<file path="src/rtl/intc_ng.sv">
// Interrupt controller: per-pin synchroniser, level/edge qualification with polarity,
// pending latch with write-1-to-clear, enable mask and a registered aggregate irq.
module intc_ng #(
    parameter logic [4:0]  BASE_ADDR   = 5'h1c,
    parameter int          NUM_INTS    = 8,
    parameter int          SYNC_STAGES = 2,
    parameter logic [15:0] DFL_IE      = 16'h0,
    parameter logic [15:0] DFL_TYPE    = 16'h0,
    parameter logic [15:0] DFL_POL     = 16'h0
) (
    input  logic                clk,
    input  logic                rst_n,
    input  logic [4:0]          csr_a,
    input  logic [7:0]          csr_di,
    input  logic                csr_we,
    output logic [7:0]          csr_do,
    input  logic [NUM_INTS-1:0] int_in,
    output logic                irq
);

    localparam int          NB      = (NUM_INTS + 7) / 8;
    localparam logic [2:0]  NB3     = 3'(NB);
    localparam logic [2:0]  ARM_MAX = 3'(SYNC_STAGES + 1);
    localparam logic [15:0] CH_MASK = 16'((32'd1 << NUM_INTS) - 32'd1);

    logic [NUM_INTS-1:0] r_sync [SYNC_STAGES];
    logic [NUM_INTS-1:0] r_prev;
    logic [NUM_INTS-1:0] r_ie;
    logic [NUM_INTS-1:0] r_ip;
    logic [NUM_INTS-1:0] r_type;
    logic [NUM_INTS-1:0] r_pol;
    logic [2:0]          r_arm_cnt;
    logic                r_irq;

    logic [4:0]          w_off;
    logic                w_dec;
    logic [15:0]         w_bmask;
    logic [15:0]         w_wsel;
    logic [15:0]         w_di16;
    logic [15:0]         w_rsel;
    logic [NUM_INTS-1:0] w_we_ie;
    logic [NUM_INTS-1:0] w_we_ip;
    logic [NUM_INTS-1:0] w_we_type;
    logic [NUM_INTS-1:0] w_we_pol;
    logic [NUM_INTS-1:0] w_w1c;
    logic [NUM_INTS-1:0] w_cur;
    logic [NUM_INTS-1:0] w_act;
    logic [NUM_INTS-1:0] w_edge;
    logic [NUM_INTS-1:0] w_set;
    logic                w_armed;

    // Decode is modular on the 5-bit bus: offset from BASE_ADDR picks bank and register.
    assign w_off   = csr_a - BASE_ADDR;
    assign w_dec   = (w_off[4:2] < NB3);
    assign w_bmask = w_off[2] ? 16'hFF00 : 16'h00FF;
    assign w_wsel  = (csr_we && w_dec) ? (w_bmask & CH_MASK) : 16'h0000;
    assign w_di16  = {csr_di, csr_di};

    assign w_we_ie   = (w_off[1:0] == 2'd0) ? w_wsel[NUM_INTS-1:0] : '0;
    assign w_we_ip   = (w_off[1:0] == 2'd1) ? w_wsel[NUM_INTS-1:0] : '0;
    assign w_we_type = (w_off[1:0] == 2'd2) ? w_wsel[NUM_INTS-1:0] : '0;
    assign w_we_pol  = (w_off[1:0] == 2'd3) ? w_wsel[NUM_INTS-1:0] : '0;
    assign w_w1c     = w_we_ip & w_di16[NUM_INTS-1:0];

    always_comb begin
        w_rsel = 16'h0000;
        case (w_off[1:0])
            2'd0:    w_rsel = 16'(r_ie);
            2'd1:    w_rsel = 16'(r_ip);
            2'd2:    w_rsel = 16'(r_type);
            default: w_rsel = 16'(r_pol);
        endcase
        csr_do = 8'h00;
        if (w_dec)
            csr_do = w_off[2] ? w_rsel[15:8] : w_rsel[7:0];
    end

    // Edge terms look only at cur/prev, so a POL write alone can never fake an edge.
    assign w_cur   = r_sync[SYNC_STAGES-1];
    assign w_act   = w_cur ~^ r_pol;
    assign w_edge  = (r_pol & w_cur & ~r_prev) | (~r_pol & ~w_cur & r_prev);
    assign w_armed = (r_arm_cnt == ARM_MAX);
    assign w_set   = (r_type & w_edge & {NUM_INTS{w_armed}}) | (~r_type & w_act);

    always_ff @(posedge clk or negedge rst_n) begin
        if (!rst_n) begin
            for (int s = 0; s < SYNC_STAGES; s++)
                r_sync[s] <= '0;
            r_prev    <= '0;
            r_arm_cnt <= 3'd0;
        end else begin
            r_sync[0] <= int_in;
            for (int s = 1; s < SYNC_STAGES; s++)
                r_sync[s] <= r_sync[s-1];
            r_prev <= w_cur;
            if (!w_armed)
                r_arm_cnt <= r_arm_cnt + 3'd1;
        end
    end

    always_ff @(posedge clk or negedge rst_n) begin
        if (!rst_n) begin
            r_ie   <= DFL_IE[NUM_INTS-1:0];
            r_type <= DFL_TYPE[NUM_INTS-1:0];
            r_pol  <= DFL_POL[NUM_INTS-1:0];
            r_ip   <= '0;
            r_irq  <= 1'b0;
        end else begin
            r_ie   <= (r_ie   & ~w_we_ie)   | (w_di16[NUM_INTS-1:0] & w_we_ie);
            r_type <= (r_type & ~w_we_type) | (w_di16[NUM_INTS-1:0] & w_we_type);
            r_pol  <= (r_pol  & ~w_we_pol)  | (w_di16[NUM_INTS-1:0] & w_we_pol);
            r_ip   <= w_set | (r_ip & ~w_w1c);
            r_irq  <= |(r_ip & r_ie);
        end
    end

    assign irq = r_irq;

endmodule

</file>
<file path="config.mk">
export PLATFORM = asap7
export DESIGN_NAME = intc_ng
export DESIGN_NICKNAME = d
export VERILOG_FILES = /design/src/rtl/intc_ng.sv
export SDC_FILE = /design/constraint.sdc
export NUM_CORES = 1
export LEC_CHECK = 0
export ABC_CLOCK_PERIOD_IN_PS = 243
export BUFFER_PORTS_ARGS = -buffer_cell BUFx2_ASAP7_75t_R
export CAP_MARGIN = 5
export CORE_MARGIN = 0.5
export CORE_UTILIZATION = 51
export CORNER = TC
export CTS_CLUSTER_DIAMETER = 25
export DETAILED_ROUTE_END_ITERATION = 6
export PLACE_DENSITY = 0.72
export SLEW_MARGIN = 20
export SYNTH_ARGS = -nofsm -noshare
export SYNTH_HDL_FRONTEND = slang
export SYNTH_SLANG_ARGS = --single-unit
</file>
<file path="constraint.sdc">
# times in ps, capacitances in fF
create_clock -name clk -period 243 [get_ports clk]
set_input_delay 0 -clock clk [delete_from_list [all_inputs] [get_ports clk]]
set_output_delay 0 -clock clk [all_outputs]
set_load 10 [all_outputs]
</file>
* After elaboration in Yosys (flattened, before gate mapping) *
Index checks and enable logic that the tools add are counted.

cells by class
  bitwise operators = 31
  add/subtract/negate cells = 2
  order comparisons = 1
  equality and inequality tests = 4
  muxes and demuxes = 9
  reductions and logical operators = 3

operator list
  cell                 number
  $and 8x8->8          16
  $mux 8               8
  $not 8->8            8
  $or 8x8->8           6
  $pmux 8 s3           1
  $reduce_or 8->1      1
  $xnor 8x8->8         1
  $sub 5x5->5 const B  1
  $eq 2x2->1 const B   2
  $add 3x1->3 const B  1
  $eq 3x2->1 const B   1
  $lt 3x1->1 const B   1
  $eq 2x1->1 const B   1
  $logic_not 2->1      1
  $logic_and 1x1->1    1

word-level totals
  flip-flop bits (word level) = 60
  input bits = 24
  word-level logic and storage cells = 59
  output and inout bits = 9

* Depth between registers and ports, before layout *
Gate-level depths: netlist (run 1).

  word-level depth = 9
  depth in mapped cells = 6
  depth with buffers taken out = 4

* Worst setup path before layout (run 1) *
Ideal clock, no wire load.

  path type = reg-to-output
  start = register r_ie[0]
  end = output csr_do[0]
  arrival = 196.8 ps
  cell stages (with the launch flop) = 4
  buffers on the path = 0
  required time = 243.0 ps
  setup slack = 46.2 ps
  cells stage by stage = DFFASRHQNx1 OR2x2 OA211x2 AOI211x1

on the way
  cells in the longest elaborated chain, start to end = 3

ends and longest elaborated chain
  what                    line  RTL
  from (decl)             28    logic [NUM_INTS-1:0] r_ie;
  from (signal assigned)  103   r_ie <= DFL_IE[NUM_INTS-1:0];
  from (signal assigned)  109   r_ie <= (r_ie & ~w_we_ie) | (w_di16[NUM_INTS-1:0] & w_we_ie);
  $pmux 8 s3              67    case (w_off[1:0])
  $mux 8                  75    csr_do = w_off[2] ? w_rsel[15:8] : w_rsel[7:0];
  $mux 8                  74    if (w_dec)
  to (decl)               16    output logic [7:0] csr_do,

No other way between the ends.

* Worst setup path after layout (run 1) *
  start = register r_ip[7]
  end = output csr_do[7]

on the way
  cells in the longest elaborated chain, start to end = 3

ends and longest elaborated chain
  what                    line  RTL
  from (decl)             29    logic [NUM_INTS-1:0] r_ip;
  from (signal assigned)  112   r_ip <= w_set | (r_ip & ~w_w1c);
  $pmux 8 s3              67
  $mux 8                  75
  $mux 8                  74

No other way between the ends.

==> metrics.txt, run 1 <==
power density over the cells 13100 nW/um2; type of the tightest min-delay check in -> async; Post-synth ARST share 1.00; Core ar. 76.0 um2; HPWL after detailed placement 468 um; setup repair after global routing missed its margin true; number of clock buffers inserted by TritonCTS 9; average wire per standard cell 1.52 um; Slew Viols, Final 0; CTS tree done; initial detailed-routing violation count 60; share of the clock period used by the worst path 1.01; Post-layout nets 460; average instance area after synthesis 0.168 um2; sequential-to-total area share from yosys stat 0.564; violated checks negative setup slack; final setup violating endpoints 1; area of all sequential standard cells 22.7 um2; Worst EP required 243 ps; startpoint type of the worst setup path flip-flop; post-synthesis sequential element count 60; kind of cell adding the most delay to the critical path compound AO/OA/AOI/OAI gates; vias in the first global route 2758; worst-case setup margin in the final layout -3.52 ps; setup clock skew after layout 5.65 ps; IO buf count 32; width of the chip 9.89 um; total count of hold-check failures in the final report 0; cell at the slowest stage of the critical path DFFASRHQNx1; Power Total 0.730 mW; commonest non-fill, non-tap cells in the layout 116 x BUFx2, 60 x DFFASRHQNx1, 60 x TIEHIx1, 29 x INVx1, 27 x AO21x1; Yosys warnings 1; clock tree root buffer cell BUFx2; clock insertion delay at the later pin of the skew report 62 ps; Routed Antenna Nets 0; vias after detailed routing 3029; wire length of the first global-routing pass 1260 um; drt drc 0; Crit Path Category reg -> out; WL final 768 um; cell chain of the critical path AND2x2, AO21x1, AO221x1, AOI21x1, BUFx6f; Remaining Overflow, GRT 0; Post-Layout Cell Count 505; worst path bufs/invs 1; Most used DFF post-synth DFFASRHQNx1; achievable clock frequency 4060 MHz; number of distinct standard cells referenced by the synthesized netlist 29; footprint of the multi-input gates 15.5 um2; Post-Syn Area 40.3 um2; Worst-Margin Slew 100 ps; CTS Buffer Depth 2; Gate Count Post-Synth 240; number of levels the H-tree was split into 3; peak fanout along the critical path 2; area growth from synthesis to layout 38.6%; total die area 97.8 um2; vias per std cell 6.00; static leakage power 39.4 nW; GR Util All Layers 0.103; y dimension of the die 9.89 um; weighted congestion at the end of routability-driven global placement 0.537; clock-pin slew reported for the worst setup and hold paths after clock tree synthesis about 32 ps; leading cell type in the layout, fill and taps excluded BUFx2; effective utilization at floorplan 0.530; number of sinks handled by clock tree synthesis 60; worst rel slew slack 0.688; category of the worst setup path capture point output pin; data arrival time of the worst path 247 ps; largest stage delay on the critical path 66 ps; fraction of final layout cells with drive strength greater than 1 0.456; number of cells after detailed placement 394; status finished with violations; total of fill cells in the finished design a little over 400; VDD IR-drop max 3380 uV; standard-cell row count 32; Initial DRT Pass Iterations 4; reported max-cap violation count 0; number of diodes added for antenna fixing 0; pin count of the biggest net entering global routing 23; Period minus WS final about 250 ps; I/O pin count 33
[final timing paths]
path                                        to                startpoint  cells past startpoint  slack (ps)
setup / recovery                     csr_do[7]         r_ip[7]$_DFF_PN0_                      5          -4
hold / removal             r_prev[2]$_DFF_PN0_                     rst_n                      5           4
setup reg to reg             r_ip[5]$_DFF_PN0_  r_arm_cnt[0]$_DFFE_PN0N_                      4          35
hold reg to reg             w_cur[5]$_DFF_PN0_      r_sync[13]$_DFF_PN0_                      1          45
max in group asynchronous   r_pol[6]$_DFF_PN0_                     rst_n                      5         194
min in group clk             r_ip[0]$_DFF_PN0_                 csr_di[0]                      6          10
[logic make-up after synthesis]
| kind of cell | count (synthesis) | synth area share |
|---|---|---|
| compound gates | 76 | 0.206 |
| xor+xnor | 10 | 0.0398 |
| buf+inv | 35 | 0.0510 |
| flops | 60 | 0.564 |
| other cells | 1 | 0.00108 |
| simple gates | 58 | 0.138 |
[routing by layer]
layer  wire (um)  global-route usage  vias up
M1             -                   -     1146
M6             0                   0        0
M4            70              0.0311       28
M7             0                   0        -
M3           403               0.207      184
M2           273               0.234     1671
M5            21              0.0331        0
[cells in the mapped netlist, types with 2 or more instances]
library cell / instances / share of area
XNOR2x2: 5 / 0.020
DFFASRHQNx1: 60 / 0.56
AND2x2: 6 / 0.013
OA211x2: 14 / 0.041
OR2x2: 6 / 0.013
BUFx2: 2 / 0.0036
OR4x1: 2 / 0.0051
AND2x4: 2 / 0.0072
AND3x1: 2 / 0.0043
AO21x1: 27 / 0.059
OA21x2: 7 / 0.018
AOI21x1: 6 / 0.017
NAND2x1: 11 / 0.024
AO21x2: 7 / 0.018
XOR2x2: 5 / 0.020
NOR2x1: 24 / 0.052
AND4x1: 2 / 0.0051
INVx1: 29 / 0.031
BUFx6f: 2 / 0.0072
AO221x1: 6 / 0.022
OAI22x1: 7 / 0.025
[state kept, by name (all words and copies together) (netlist names)]
register   count
r_ie           8
r_ip           8
r_pol          8
r_prev         8
r_sync         8
r_type         8
w_cur          8
r_arm_cnt      3
irq            1
[what timing repair did]
item | in CTS | in global routing
gates resized for setup | 4 | 14
hold buffers | 81 | 2
endpoints found under the setup margin | 8 | 8
hold endpoints to repair | 62 | 1
setup buffers | 10 | 2
[worst reg2reg max path, stage by stage, from the launching register on]
cell         delay [ps]
DFFASRHQNx1          73
NOR2x1               28
AND2x2               46
AO21x1               25
AO21x1               19
[per-stage QoR]
step	setup WS (ps)	hold WS [ps]	TNS (ps)	util	area, um2
floorplan	46.2	-21.2	0	-	42.9
global placement	49.0	5.36	0	0.615	46.7
detailed placement	44.1	5.46	0	0.615	46.7
CTS	-5.52	0.355	-5.52	0.726	55.2
global route	-15.6	0.399	-23.3	0.735	55.9
finish	-3.52	3.56	-3.52	0.735	55.9
[area by class of cell]
cell class	count	share of cell area
clock inverters	4	0.00600
clock buffers	12	0.0227
tie cells	60	0.0470
inverters	29	0.0227
repair buffers	132	0.184
flip-flops and latches	60	0.407
well taps	64	0.0334
multi-input cells	144	0.277
[power breakdown]
group	leakage, nW	switching [mW]	internal, mW
registers	11.2	0.0325	0.288
logic	26.3	0.0805	0.120
clock network	1.92	0.113	0.0962
total	39.4	0.226	0.504
(Power assumes the default switching activity.)
==> run 2: changes to the inputs <==
--- a/config.mk
+++ b/config.mk
@@ -5,7 +5,7 @@
 export SDC_FILE = /design/constraint.sdc
 export NUM_CORES = 1
 export LEC_CHECK = 0
-export ABC_CLOCK_PERIOD_IN_PS = 243
+export ABC_CLOCK_PERIOD_IN_PS = 290
 export BUFFER_PORTS_ARGS = -buffer_cell BUFx2_ASAP7_75t_R
 export CAP_MARGIN = 5
 export CORE_MARGIN = 0.5
@@ -13,7 +13,7 @@
 export CORNER = TC
 export CTS_CLUSTER_DIAMETER = 25
 export DETAILED_ROUTE_END_ITERATION = 6
-export PLACE_DENSITY = 0.72
+export PLACE_DENSITY = 0.74
 export SLEW_MARGIN = 20
 export SYNTH_ARGS = -nofsm -noshare
 export SYNTH_HDL_FRONTEND = slang
==> constraint.sdc (replaced) <==
# times in ps, capacitances in fF
create_clock -name clk -period 290 [get_ports clk]
set_input_delay 0 -clock clk [delete_from_list [all_inputs] [get_ports clk]]
set_output_delay 0 -clock clk [all_outputs]
set_load 10 [all_outputs]
==> run 2 against run 1 <==
The run ends with negative hold slack unresolved. Final cell count is 4.6% lower. Cell area is 4.0% lower. Clock skew is 0.73 ps lower. First-iteration DRC count is 30% higher. Flip-flop and latch count stayed put. Core utilization is 3.0 points lower. Hold slack worse by 9.5 ps. Critical endpoint unchanged. Clock-buffer cell count is 1 higher.
==> metrics.txt, run 2 (same netlist as run 1, synthesis figures left out) <==
reported max-cap violation count 0 (unchanged); final setup violating endpoints 0 (-1); pin count of the biggest net entering global routing 61 (+170%); WL final 724 um (-5.7%); worst rel slew slack 0.306 (-0.381); clock insertion delay at the later pin of the skew report 61 ps (about the same); type of the tightest min-delay check in -> async; leading cell type in the layout, fill and taps excluded BUFx2; commonest non-fill, non-tap cells in the layout 117 x BUFx2, 60 x DFFASRHQNx1, 60 x TIEHIx1, 29 x INVx1, 27 x AO21x1; violated checks negative hold slack; Initial DRT Pass Iterations 3 (-1); end-of-flow core utilization 0.705 (-0.0297); number of clock buffers inserted by TritonCTS 9 (unchanged); clock-pin slew reported for the worst setup and hold paths after clock tree synthesis 31 ps (about the same); initial detailed-routing violation count 78 (+30%); number of sinks handled by clock tree synthesis 60 (unchanged); vias per std cell 6.03 (+0.59%); startpoint type of the worst setup path flip-flop; HPWL after detailed placement 474 um (+1.2%); largest stage delay on the critical path 73 ps (+8 ps); clock tree root buffer cell BUFx2; total of fill cells in the finished design 395 (-2.9%); drt drc 0 (unchanged); Post-layout nets 438 (-4.8%); Remaining Overflow, GRT 0 (unchanged); Routed Antenna Nets 0 (unchanged); CTS Buffer Depth 2 (unchanged); status finished with violations; vias in the first global route 2718 (-1.5%); category of the worst setup path capture point output pin; Power Total 0.596 mW (-18%); Post-Place Setup Slack 79.5 ps (+35.5 ps); CTS tree done; share of the clock period used by the worst path 0.944; fraction of final layout cells with drive strength greater than 1 0.426 (-0.0299); achievable clock frequency 3650 MHz; number of diodes added for antenna fixing 0 (unchanged); total count of hold-check failures in the final report 4 (+4); setup clock skew after layout 4.92 ps (-0.729 ps); width of the chip 9.89 um (unchanged); number of levels the H-tree was split into 3 (unchanged); placed cell areas 46.5 um2 (-0.56%); effective utilization at floorplan 0.530 (unchanged); IO buf count 32 (unchanged); average wire per standard cell 1.50 um (-1.2%); area growth from synthesis to layout 33.0%; kind of cell adding the most delay to the critical path flip-flops; weighted congestion at the end of routability-driven global placement 0.517 (-3.7%); static leakage power 35.6 nW (-9.6%); Worst EP required 290 ps (+47 ps); cell at the slowest stage of the critical path DFFASRHQNx1; total negative slack 0 ps (+3.52 ps); final instance area 53.6 um2 (-4.0%); worst-case setup margin in the final layout 16.2 ps (+19.7 ps); worst slack on hold paths -5.99 ps (-9.55 ps); I/O pin count 33 (unchanged); worst path bufs/invs 1 (unchanged); total die area 97.8 um2 (unchanged); cell chain of the critical path AND2x2, AO21x1, AO221x1, AOI21x1, BUFx2; setup repair after global routing missed its margin false; peak fanout along the critical path 3 (+1); GR Util All Layers 0.0954 (-0.00722); Worst-Margin Slew 222 ps (+122 ps); Crit Path Category reg -> out; post-CTS setup buffer count 0 (-10); wire length of the first global-routing pass 1180 um (-6.1%); standard-cell row count 32 (unchanged); data arrival time of the worst path 274 ps (+27 ps); Core ar. 76.0 um2 (unchanged); Period minus WS final 274 ps; vias after detailed routing 2908 (-4.0%); power density over the cells 11100 nW/um2 (-15%); y dimension of the die 9.89 um (unchanged); Slew Viols, Final 0 (unchanged); VDD IR-drop max 3130 uV (-7.4%)
## run 2: cell types whose count changed in the layout (fill, tap and decap cells not counted)
cell,previous run,this run
INVx3,2,1
BUFx3,19,2
BUFx6f,5,0
BUFx2,116,117
BUFx4f,1,0
INVx5,1,0
BUFx8,0,1
## run 2: final timing paths
path	start	to	slack [ps]	cells after the start
worst max register to register	r_arm_cnt[0]$_DFFE_PN0N_	r_ip[5]$_DFF_PN0_	84	4
worst min register to register	r_sync[9]$_DFF_PN0_	w_cur[1]$_DFF_PN0_	42	1
max in group asynchronous	rst_n	r_sync[11]$_DFF_PN0_	223	4
worst max-delay path	r_ip[7]$_DFF_PN0_	csr_do[7]	16	5
min in group clk	csr_we	r_type[6]$_DFF_PN0_	4	4
worst min-delay path	rst_n	r_sync[8]$_DFF_PN0_	-6	4
## run 2: stage by stage
step	hold WS (ps)	std cells
final	-5.99	482
after global routing	0.685	482
after CTS	0.0208	476
after detailed placement	5.46	391
after global placement	5.36	391
after floorplan	-21.2	299
## run 2: area by class of cell
class | count | area (um2) | share of cell area
Tie cell | 60 | 2.62 | 0.0489
Clock inverter | 2 | 0.160 | 0.00299
Clock buffer | 13 | 1.44 | 0.0269
Sequential cell | 60 | 22.7 | 0.424
Multi-Input combinational cell | 144 | 15.5 | 0.288
Inverter | 29 | 1.27 | 0.0237
Timing Repair Buffer | 110 | 8.05 | 0.150
Tap cell | 64 | 1.87 | 0.0348
## run 2: per-layer routing
layer  routed length [um]  global-route usage  up-vias
M6                      0                   0        0
M2                    261               0.215     1603
M5                     16              0.0306        0
M4                     62              0.0245       25
M7                      0                   0        -
M1                      -                   -     1101
M3                    384               0.198      179
## run 2: tightest hold or removal path, delay by kind of cell
| kind | cells | cell delay (ps) |
|---|---|---|
| buffers and inverters | 4 | 99 |
## run 2: what timing repair did
action	4_1_cts	5_1_grt
endpoints found under the setup margin	0	0
hold buffers	70	6
endpoints found under the hold margin	100	6
gates resized for setup	0	0
## run 2: power breakdown
group | total (mW) | switching (mW) | internal (mW)
Combinational | 0.145 | 0.0585 | 0.0863
Sequential | 0.274 | 0.0325 | 0.242
Clock | 0.177 | 0.0881 | 0.0885
==> run 3: changes to the inputs <==
--- a/config.mk
+++ b/config.mk
@@ -8,12 +8,14 @@
 export ABC_CLOCK_PERIOD_IN_PS = 290
 export BUFFER_PORTS_ARGS = -buffer_cell BUFx2_ASAP7_75t_R
 export CAP_MARGIN = 5
+export CELL_PAD_IN_SITES_DETAIL_PLACEMENT = 1
+export CELL_PAD_IN_SITES_GLOBAL_PLACEMENT = 1
 export CORE_MARGIN = 0.5
-export CORE_UTILIZATION = 51
+export CORE_UTILIZATION = 52
 export CORNER = TC
 export CTS_CLUSTER_DIAMETER = 25
 export DETAILED_ROUTE_END_ITERATION = 6
-export PLACE_DENSITY = 0.74
+export PLACE_DENSITY = 0.88
 export SLEW_MARGIN = 20
 export SYNTH_ARGS = -nofsm -noshare
 export SYNTH_HDL_FRONTEND = slang
==> run 3 against run 2 <==
The flow now finishes without violations. Core utilization up 0.59 points. Setup slack better by 0.43 ps. Critical path depth unchanged. Combinational power up 3%. Sequential share of layout area down 0.092 points. Clock skew up 1.0 ps. Sequential power about the same. Clock-buffer cell count up 2. Hold slack better by 9.0 ps. Critical path type unchanged. Critical endpoint unchanged.
==> metrics.txt, run 3 (same netlist as run 1, synthesis figures left out) <==
status finished clean; area growth from synthesis to layout 33.3%; final instance area 53.7 um2 (+0.22%); share of the clock period used by the worst path 0.943 (-0.00150); clock tree root buffer cell BUFx2; worst slack on hold paths 2.96 ps (+8.95 ps); initial detailed-routing violation count 81 (+3.8%); startpoint type of the worst setup path flip-flop; number of clock buffers inserted by TritonCTS 9 (unchanged); Worst-Margin Slew 104 ps (-118 ps); worst flop-to-flop path startpoint r_arm_cnt[0]$_DFFE_PN0N_; Crit Path Category reg -> out; placed cell areas 46.5 um2 (+0.13%); reg-to-reg slack, setup 71 ps (-14 ps); peak fanout along the critical path 3 (unchanged); total die area 96.1 um2 (-1.7%); Post-layout nets 436 (-0.46%); number of sinks handled by clock tree synthesis 60 (unchanged); worst rel slew slack 0.676 (+0.370); drt drc 0 (unchanged); total negative slack 0 ps (unchanged); depth of the worst register-to-register path 4 (unchanged); static leakage power 35.9 nW (+0.91%); highest metal used M5; clock insertion delay at the later pin of the skew report 62 ps (about the same); y dimension of the die 9.80 um (-0.87%); IO buf count 32 (unchanged); number of levels the H-tree was split into 3 (unchanged); end of the worst register-to-register path r_ip[5]$_DFF_PN0_; Period minus WS final 273 ps (-0.434 ps); pin count of the biggest net entering global routing 38 (-38%); Core ar. 75.6 um2 (-0.61%); WL final 1020 um (+41%); kind of cell adding the most delay to the critical path flip-flops; vias after detailed routing 3121 (+7.3%); vias in the first global route 3093 (+14%); average wire per standard cell 2.12 um (+41%); power density over the cells 11600 nW/um2 (+4.5%); number of diodes added for antenna fixing 0 (unchanged); effective utilization at floorplan 0.533 (+0.00327); routed wire length on M4 97 um (+56%); standard-cell row count 32 (unchanged); setup repair after global routing missed its margin false; leading cell type in the layout, fill and taps excluded BUFx2; final setup violating endpoints 0 (unchanged); weighted congestion at the end of routability-driven global placement 0.531 (+2.7%); Initial DRT Pass Iterations 3 (unchanged); data arrival time of the worst path 273 ps (about the same); commonest non-fill, non-tap cells in the layout 116 x BUFx2, 60 x DFFASRHQNx1, 60 x TIEHIx1, 29 x INVx1, 27 x AO21x1; CTS Buffer Depth 2 (unchanged); total routed wire length on the M2 layer 333 um (+28%); hold path start int_in[5]; cell chain of the critical path AND2x2, AO21x1, AO221x1, AOI21x1, BUFx2; number of gates resized after cts 0 (unchanged); M3 wire len 567 um (+48%); Worst EP required 290 ps (about the same); type of the tightest min-delay check in -> reg; GR Util All Layers 0.137 (+0.0414); total count of hold-check failures in the final report 0 (-4); width of the chip 9.80 um (-0.87%); wire length of the first global-routing pass 1620 um (+37%); total of fill cells in the finished design 607 (+54%); post-CTS setup buffer count 0 (unchanged); Remaining Overflow, GRT 0 (unchanged); end point of the most critical hold path r_sync[13]$_DFF_PN0_; worst path bufs/invs 1 (unchanged); vias per std cell 6.49 (+7.5%); Hold Path Depth 5; largest stage delay on the critical path 75 ps (+2 ps); clock-pin slew reported for the worst setup and hold paths after clock tree synthesis 33 ps (about the same); HPWL after detailed placement 523 um (+10%); category of the worst setup path capture point output pin; achievable clock frequency 3660 MHz (+0.16%); reported max-cap violation count 0 (unchanged); fraction of final layout cells with drive strength greater than 1 0.424 (-0.00138); cell at the slowest stage of the critical path DFFASRHQNx1; I/O pin count 33 (unchanged); VDD IR-drop max 2620 uV (-16%); CTS tree done; setup clock skew after layout 5.95 ps (+1.03 ps); Routed Antenna Nets 0 (unchanged); Slew Viols, Final 0 (unchanged)
==> run 3: cell count changes in the layout (fill, tap and decap cells not counted), sizes merged <==
cell,change
INV,-1
==> run 3: per-layer routing <==
metal,track usage,up-vias
M1,-,1098
M2,0.297,1750
M3,0.308,242
M4,0.0281,31
M5,0.0297,0
M6,0,0
M7,0,-
==> run 3: area by class of cell <==
type | instances | area (um2) | area share
Tie cell | 60 | 2.62 | 0.0488
Clock buffer | 15 | 1.72 | 0.0320
Inverter | 29 | 1.27 | 0.0236
Clock inverter | 1 | 0.0875 | 0.00163
Sequential cell | 60 | 22.7 | 0.423
Multi-Input combinational cell | 144 | 15.5 | 0.288
Tap cell | 64 | 1.87 | 0.0347
Timing Repair Buffer | 108 | 7.96 | 0.148
==> run 3: what timing repair did <==
item,in CTS,in global routing
hold buffers,74,0
endpoints found under the setup margin,0,0
endpoints found under the hold margin,63,0
==> run 3: worst max path at each step <==
stage,from,to,slack [ps],cells past startpoint
2_1_floorplan,r_ie[0]$_DFF_PN0_,csr_do[0],93,3
3_3_place_gp,csr_a[0],r_ie[6]$_DFF_PN0_,74,5
3_5_place_dp,csr_a[0],r_ie[6]$_DFF_PN0_,69,5
4_1_cts,r_ip[7]$_DFF_PN0_,csr_do[7],21,5
5_1_grt,r_ip[7]$_DFF_PN0_,csr_do[7],11,5
6_report,r_ip[7]$_DFF_PN0_,csr_do[7],17,5
==> run 3: tightest hold or removal path, cell delays in order <==
cell,delay [ps]
BUFx2,15
BUFx2,17
BUFx2,17
BUFx2,17
BUFx2,17
==> run 3: report_power, final <==
group | total, mW | internal, mW | switching, mW | leakage [nW]
clock network | 0.198 | 0.105 | 0.0930 | 2.25
logic | 0.150 | 0.0856 | 0.0644 | 22.5
registers | 0.276 | 0.241 | 0.0345 | 11.2
total | 0.624 | 0.432 | 0.192 | 35.9
==> run 3: stage by stage <==
| stage | util | power [mW] | cells | worst slack [ps] |
|---|---|---|---|---|
| 6_report | 0.711 | 0.624 | 481 | 16.6 |
| 5_1_grt | 0.711 | 0.636 | 481 | 10.8 |
| 4_1_cts | 0.711 | 0.614 | 481 | 20.7 |
| 3_5_place_dp | 0.616 | 0.402 | 391 | 69.0 |
| 3_3_place_gp | 0.616 | 0.398 | 391 | 74.3 |
| 2_1_floorplan | - | 0.377 | 299 | 93.2 |
